$ cat config.mk
export PLATFORM = ihp-sg13g2
export DESIGN_NAME = count_scheduler
export DESIGN_NICKNAME = d
export VERILOG_FILES = /design/src/rtl/count_scheduler.sv
export SDC_FILE = /design/constraint.sdc
export NUM_CORES = 1
export LEC_CHECK = 0
export ABC_AREA = 1
export BUFFER_PORTS_ARGS = -buffer_cell sg13g2_buf_2
export CAP_MARGIN = 5
export CORE_MARGIN = 35
export CORE_UTILIZATION = 45
export DETAILED_ROUTE_END_ITERATION = 8
export HOLD_SLACK_MARGIN = 0.1
export PLACE_DENSITY = 0.75
export SLEW_MARGIN = 20
export SYNTH_ARGS = -nofsm -noshare
export SYNTH_HDL_FRONTEND = slang
export SYNTH_SLANG_ARGS = --single-unit
$ cat constraint.sdc
create_clock -name Clk -period 3.6 [get_ports Clk]
set_clock_uncertainty 0.2 [all_clocks]
set_input_delay 0.18 -clock Clk [delete_from_list [all_inputs] [get_ports Clk]]
set_output_delay 0.18 -clock Clk [all_outputs]
set_load 0.02 [all_outputs]
$ cat src/rtl/count_scheduler.sv
// Two-requester burst scheduler driving the increment enable and counter select
// of a dual 64-bit counter datapath; round-robin grant, one burst at a time.
module count_scheduler #(
  parameter int LEN_W = 16
) (
  input  logic             Clk,
  input  logic             Reset,
  input  logic             req0_valid,
  input  logic [LEN_W-1:0] req0_len,
  output logic             req0_ready,
  input  logic             req1_valid,
  input  logic [LEN_W-1:0] req1_len,
  output logic             req1_ready,
  input  logic             Hold,
  output logic             En,
  output logic             Slt,
  output logic             busy,
  output logic             done,
  output logic             done_id,
  output logic [LEN_W-1:0] remaining
);

  typedef enum logic [1:0] {IDLE, RUN, DONE} state_t;

  state_t           state;
  logic             cur_id;
  logic             last_winner;
  logic [LEN_W-1:0] rem_q;
  logic             gnt0, gnt1;
  logic             acc0, acc1;

  // On a tie the port that did not win last time is granted.
  always_comb begin
    gnt0 = req0_valid & (~req1_valid | last_winner);
    gnt1 = req1_valid & (~req0_valid | ~last_winner);
  end

  always_comb begin
    req0_ready = (state == IDLE) & gnt0;
    req1_ready = (state == IDLE) & gnt1;
    acc0       = req0_valid & req0_ready;
    acc1       = req1_valid & req1_ready;
    En         = (state == RUN) & ~Hold;
    Slt        = (state == RUN) & cur_id;
    busy       = (state != IDLE);
    done       = (state == DONE);
    done_id    = (state == DONE) & cur_id;
    remaining  = rem_q;
  end

  always_ff @(posedge Clk) begin
    if (Reset) begin
      state       <= IDLE;
      rem_q       <= '0;
      cur_id      <= 1'b0;
      last_winner <= 1'b1;
    end else begin
      case (state)
        IDLE: begin
          if (acc0 || acc1) begin
            cur_id      <= acc1;
            last_winner <= acc1;
            rem_q       <= acc1 ? req1_len : req0_len;
            state       <= ((acc1 ? req1_len : req0_len) == '0) ? DONE : RUN;
          end
        end
        RUN: begin
          if (!Hold) begin
            // Saturate so a corrupted zero count can never wrap.
            if (rem_q != '0) rem_q <= rem_q - LEN_W'(1);
            if (rem_q <= LEN_W'(1)) state <= DONE;
          end
        end
        DONE:    state <= IDLE;
        default: state <= IDLE;
      endcase
    end
  end

endmodule

==> results of run 1 <==
==> registers in the layout (all words and copies together), names as in the netlist <==
name and flops:
last_winner 1, remaining 16, cur_id 1, state 2
==> Yosys cell counts, drive strengths merged <==
master  instances
and2            2
nand3          27
tiehi           1
a22oi           5
buf            11
nor2           62
nand4           1
xnor2           2
nand3b          1
o21ai          10
nor2b           1
inv            26
dfrbpq         20
a21oi          23
nand2          66
nor3           10
nand2b          2
==> final cells by class <==
class                   count  area share (%)
repair buffers             74            17.3
clock buffers               5            1.92
tie cells                  20            3.84
flip-flops and latches     20            25.9
multi-input cells         212            47.0
inverters                  26            3.94
==> routing by layer <==
layer	global-route usage (%)	part of all wire, %	vias up
Metal5	0	0	-
Metal4	0	2.2	0
Metal3	6.77	39	43
Metal2	12.6	58	793
Metal1	-	-	1036
==> power groups by stage <==
stage | registers (W) | logic [W] | clock network [W]
2_1_floorplan | 0.000419 | 0.000241 | 0
3_3_place_gp | 0.000401 | 0.000355 | 0
3_5_place_dp | 0.000403 | 0.000359 | 0
4_1_cts | 0.000399 | 0.000361 | 0.000107
5_1_grt | 0.000405 | 0.000397 | 0.000116
6_report | 0.000399 | 0.000358 | 0.000103
==> worst paths after layout <==
kind	endpoint	slack [ns]
max	remaining[14]$_SDFFE_PP0P_	1.68
min	state[0]$_SDFFE_PP0P_	0.12
max reg2reg	remaining[14]$_SDFFE_PP0P_	1.68
min reg2reg	remaining[13]$_SDFFE_PP0P_	0.13
==> critical path: stages, from the launching register on <==
cell	delay [ns]
dfrbpq_1	0.23
nor2_2	0.12
nand2_2	0.10
nor2_2	0.17
nand3_1	0.18
nor2_2	0.09
nand3_1	0.12
nand2_2	0.13
inv_1	0.11
buf_1	0.17
nand2_1	0.07
nand2_1	0.05
nor2_1	0.05
==> metrics by stage <==
step	instances	hold slack [ns]	utilization [%]	setup WS, ns
6_report	357	0.124	58.0	1.68
5_1_grt	357	0.134	58.0	1.58
4_1_cts	357	0.121	58.0	1.70
3_5_place_dp	351	0.116	56.6	1.72
3_3_place_gp	351	0.104	56.6	1.70
2_1_floorplan	289	0.0363	-	2.08
==> placed cells by master (no fill, tap or decap), drive strengths merged <==
cell type,netlist,final
tiehi,1,20
and2,2,2
inv,26,26
dlygate4sd3,0,1
nand3,27,27
a22oi,5,5
o21ai,10,10
nand2b,2,2
nor2b,1,1
a21oi,23,23
xnor2,2,2
nor3,10,10
dfrbpq,20,20
nand4,1,1
nor2,62,62
nand3b,1,1
nand2,66,66
buf,11,78
==> cells by family after synthesis <==
kind of cell | synth area share, %
xor gates and xnor gates | 0.950
buffers and inverters | 9.56
DFF | 32.1
other | 0.238
AOI/OAI and AO/OA | 12.1
and+or+nand+nor | 45.1
==> results.md, run 1 <==
* Postcts setup bufs at 0
* CTS clk-pin slew, worst paths at 0.04 ns
* Metal3 WL at 3320 um
* Synthesized area per cell at 11.3 sq um
* RSZ-0062 raised after global routing: no
* Worst setup SP type: flop
* Clock power frac at 12.0%
* Required time of the critical path at 3.47 ns
* Initial antenna violation count at 0
* # Taps at 0
* CTS Buf Count at 5
* Max_cap viols at 0
* # IOs at 60
* Post-synth top area share at 32.1%
* Final hold vios at 0
* Yosys warning count at 1
* Max-fanout violation count at 0
* Final Max Tran Viols at 0
* Post-DRT Antenna Nets at 0
* Die area at 0.0232 sq mm
* Setup crit start: remaining[0]$_SDFFE_PP0P_
* H-tree depth at 2
* Later-pin clock latency in the skew report at 0.19 ns
* Final Cycle Share at 53.2%
* Critical Path End Type: flop
* Relative slew slack at 86.2%
* Final setup viols at 0
* Final-stage net count at 396
* Row Count at 21
* Total power at 0.000860 W
* Crit path DAT at 1.79 ns
* Largest net degree at the start of global routing at 9
* First-pass GRT wire length at 12300 um
* I/O Buffers at 59
* Hold Crit Start: req0_valid
* Switching part of the total power at 36.5%
* WL/cell at 23.7 um
* Gate power share at 41.6%
* Root Buffer: buf_4
* Maximum vdd drop at 2.74 mV
* Top cell type by total area after synthesis: dfrbpq_1
* Core ar. at 0.00652 sq mm
* Worst-path fanout max at 8
* Antenna Cells at 0
* Dpl hpwl at 7350 um
* Final min period at 1.92 ns
* Layout area overhead at 23.6%
* Leak at 175 nW
* Number of global-route vias before repair at 1807
* Number of cells on the worst reg-to-reg path at 12
* Area of the multi-input gates at 0.00178 sq mm
* Synthesized cell area at 0.00306 sq mm
* Setup TNS at 0 ns
* DR WL Metal4 at 186 um
* # resized after CTS at 0
* Slew of the pin with the lowest slew margin at 0.345 ns
* Final Cell Area at 0.00378 sq mm
* Initial DRC count at 107
* Internal power at 0.000546 W
* GPL Wtd Cong at 0.492
* Crit Path Category: reg2reg
* # hold bufs at CTS at 1
* Via count at 1872
* CTS tree: done
* Status: finished clean
* Total Wirelength at 8450 um
* Share of power burned in registers at 46.4%
* Hold WC Path Type: in2reg
* Die X at 152 um
* GRT Total Usage at 4.68%
* Synthesized flop and latch total at 20
* Hold depth at 5
* Register area at 980 sq um
* Clock Sinks at 20
* R2R Path Start: remaining[0]$_SDFFE_PP0P_
* Filler instances at 439
* Share of cells above drive strength 1 at 22.1%
* CTS Buffer Depth at 2
* Initial core utilization at 46.9%
* Drt drc at 0
* Overflow after GRT at 0
* Fmax at 522 MHz
* Top post-synthesis cells by area: dfrbpq_1, nand2_1, nor2_1
* Placed Area at 0.00369 sq mm
* Library cells used by synthesis at 27
* Sw Pwr at 0.000314 W
* Die H at 152 um
* Post-synthesis sequential area ratio at 32.1%
* Post-Synthesis Cells at 270
* First-pass iteration count of the detailed router at 4
* DRT Metal2 WL at 4940 um
* Via/cell ratio at 5.24
* PD cells at 228 mW/mm^2
Power figures use the tool's default switching activity.
==> run 2: changes to the inputs <==
--- a/config.mk
+++ b/config.mk
@@ -12,7 +12,7 @@
 export CORE_UTILIZATION = 45
 export DETAILED_ROUTE_END_ITERATION = 8
 export HOLD_SLACK_MARGIN = 0.1
-export PLACE_DENSITY = 0.75
+export PLACE_DENSITY = 0.78
 export SLEW_MARGIN = 20
 export SYNTH_ARGS = -nofsm -noshare
 export SYNTH_HDL_FRONTEND = slang
==> constraint.sdc (replaced) <==
create_clock -name Clk -period 1.5 [get_ports Clk]
set_clock_uncertainty 0.2 [all_clocks]
set_input_delay 0.075 -clock Clk [delete_from_list [all_inputs] [get_ports Clk]]
set_output_delay 0.075 -clock Clk [all_outputs]
set_load 0.02 [all_outputs]
==> run 2 against run 1 <==
Sequential cell count did not move. Register-to-register slack got worse by 1.8 ns. The run now ends with setup timing unresolved. First-iteration DRC count rose to 2.8 times the previous value. Worst hold slack got worse by 0.020 ns. Total power rose to 3.0 times the previous value. Largest cell class unchanged. Count of clock-buffer cells in the layout rose by 2. Sequential share of layout area fell by 5.8 points.
==> results.md, run 2 (synthesized netlist as in run 1, its figures left out) <==
* Fin util at 75.8% (+18 points)
* Violated checks: setup timing
* WL/cell at 25.4 um (+7.3%)
* Relative slew slack at 90.9% (+4.7 points)
* Die H at 152 um (unchanged)
* # IOs at 60 (unchanged)
* Maximum vdd drop at 5.18 mV (+89%)
* Status: finished, violations left
* Required time of the critical path at 1.37 ns (-2.10 ns)
* Hold WC Path Type: in2reg
* Crit Path Category: reg2reg
* Post-Place Cells at 379 (+8.0%)
* Final setup viols at 7 (+7)
* PD cells at 517 mW/mm^2 (+130%)
* Worst slack at placement at -0.0432 ns (-1.76 ns)
* Crit path DAT at 1.45 ns (-0.34 ns)
* Total Wirelength at 11100 um (+31%)
* WP depth at 13 (+1)
* GRT Total Usage at 5.49% (+0.81 points)
* Initial core utilization at 46.9% (unchanged)
* Largest net degree at the start of global routing at 9 (unchanged)
* Crit path top cell by count: nand2_2
* CP peak stage delay at 0.20 ns (-0.03 ns)
* Later-pin clock latency in the skew report at 0.20 ns (about the same)
* Setup TNS at -0.157 ns (-0.157 ns)
* Non-Filler Instances at 435 (+22%)
* GPL Wtd Cong at 0.512 (+4.0%)
* Max-fanout violation count at 0 (unchanged)
* Via/cell ratio at 5.65 (+7.8%)
* End of the critical path: state[1]$_SDFFE_PP0P_
* CTS Buf Count at 5 (unchanged)
* Number of cells on the worst reg-to-reg path at 13 (+1)
* RSZ-0062 raised after global routing: yes
* Final-stage net count at 472 (+19%)
* H-tree depth at 2 (unchanged)
* Via count at 2458 (+31%)
* Clock Sinks at 20 (unchanged)
* Sequence of cells on the critical path: nor2_2 > nand3_1 > buf_2 > buf_1 > nand2_1 > nand2_2 > nor2_2 > nand2_2 > nor2_2 > nand2_2 > nand2_2 > nand3_1 > nor2b_1
* Number of global-route vias before repair at 2173 (+20%)
* Max FFs per register at 16 (unchanged)
* CTS clk-pin slew, worst paths at 0.04 ns (about the same)
* Fmax at 632 MHz (+21%)
* Post-DRT Antenna Nets at 0 (unchanged)
* I/O Buffers at 59 (unchanged)
* Most frequent cells in the layout: buf_2, buf_1, nand2_1
* RR Endpoint: state[1]$_SDFFE_PP0P_
* Row Count at 21 (unchanged)
* Final hold vios at 0 (unchanged)
* Initial antenna violation count at 0 (unchanged)
* CTS Buffer Depth at 2 (unchanged)
* # Taps at 0 (unchanged)
* Smallest setup slack after layout at -0.0815 ns (-1.77 ns)
* Slew of the pin with the lowest slew margin at 0.227 ns (-0.118 ns)
* Antenna Cells at 0 (unchanged)
* Worst Path Buf+Inv at 2 (unchanged)
* Final Cycle Share at 105% (+52 points)
* Root Buffer: buf_4
* Filler instances at 270 (-38%)
* Final min period at 1.58 ns (-0.333 ns)
* R2R Path Start: state[1]$_SDFFE_PP0P_
* Setup crit start: state[1]$_SDFFE_PP0P_
* Placed Area at 0.00391 sq mm (+6.1%)
* Commonest non-fill, non-tap cell in the layout: buf_2
* First-pass iteration count of the detailed router at 4 (unchanged)
* Initial DRC count at 301 (+180%)
* Crit-path slowest cell: dfrbpq_2
* CTS tree: done
* Critical Path End Type: flop
* Final Max Tran Viols at 0 (unchanged)
* Overflow after GRT at 0 (unchanged)
* Final Cell Area at 0.00494 sq mm (+31%)
* Worst-path fanout max at 8 (unchanged)
* Layout area overhead at 61.6%
* Die X at 152 um (unchanged)
* Core ar. at 0.00652 sq mm (unchanged)
* Max_cap viols at 0 (unchanged)
* Die area at 0.0232 sq mm (unchanged)
* Share of cells above drive strength 1 at 36.6% (+14 points)
* Worst setup SP type: flop
* First-pass GRT wire length at 14600 um (+19%)
* Worst R2R Setup Slack at -0.08 ns (-1.77 ns)
* Leak at 144 nW (-18%)
* Dpl hpwl at 7450 um (+1.4%)
* Drt drc at 0 (unchanged)
* CP delay by family, top: simple AND/OR/NAND/NOR gates
==> run 2: cell count changes in the layout (fill, tap and decap cells not counted), sizes merged <==
cell and delta:
dlygate4sd3 +28, buf +50
==> run 2: how the worst min path moves through the flow <==
| stage | cells past startpoint | start | endpoint |
|---|---|---|---|
| floorplan | 1 | Reset | remaining[9]$_SDFFE_PP0P_ |
| global placement | 2 | Reset | cur_id$_SDFFE_PP0P_ |
| detailed placement | 2 | Reset | cur_id$_SDFFE_PP0P_ |
| CTS | 7 | req1_len[12] | remaining[12]$_SDFFE_PP0P_ |
| global route | 7 | req0_len[0] | remaining[0]$_SDFFE_PP0P_ |
| finish | 7 | req0_len[0] | remaining[0]$_SDFFE_PP0P_ |
==> run 2: timing repair <==
action | 4_1_cts | 5_1_grt
hold buffers | 29 | 0
gates resized for setup | 9 | 69
hold endpoints to repair | 18 | 0
pin swaps | 2 | 26
endpoints found under the setup margin | 13 | 18
setup buffers | 13 | 11
==> run 2: layout make-up <==
| class | count | area [sq um] | area share [%] |
|---|---|---|---|
| multi-input combinational | 212 | 2010 | 40.7 |
| inverter | 26 | 158 | 3.20 |
| sequential | 20 | 994 | 20.1 |
| clock buffer | 7 | 87.1 | 1.76 |
| timing repair buffer | 150 | 1550 | 31.3 |
| tie | 20 | 145 | 2.94 |
==> run 2: power breakdown <==
group / internal, W / total (W) / switching [W]
Clock: 0.000138 / 0.000271 / 0.000133
Sequential: 0.000882 / 0.000938 / 0.0000559
Combinational: 0.000567 / 0.00135 / 0.000778
Total: 0.00159 / 0.00255 / 0.000967
==> run 2: routing by layer <==
metal | up-vias | global-route usage, % | wire [um]
Metal1 | 1192 | - | -
Metal2 | 1103 | 15.5 | 5930
Metal3 | 163 | 7.37 | 3990
Metal4 | 0 | 0 | 1130
Metal5 | - | 0 | 0
==> run 2: per-stage QoR <==
stage,hold WS (ns),total power [W]
finish,0.104,0.00255
global route,0.0988,0.00269
CTS,0.100,0.00232
detailed placement,0.0573,0.00192
global placement,0.0563,0.00191
floorplan,-0.0687,0.00159
==> run 2: worst min-delay path, delay by kind of cell <==
| family | cells | cell delay, ns |
|---|---|---|
| AO/OA/AOI/OAI | 2 | 0.14 |
| AND/OR/NAND/NOR | 4 | 0.20 |
| buffers and inverters | 1 | 0.07 |
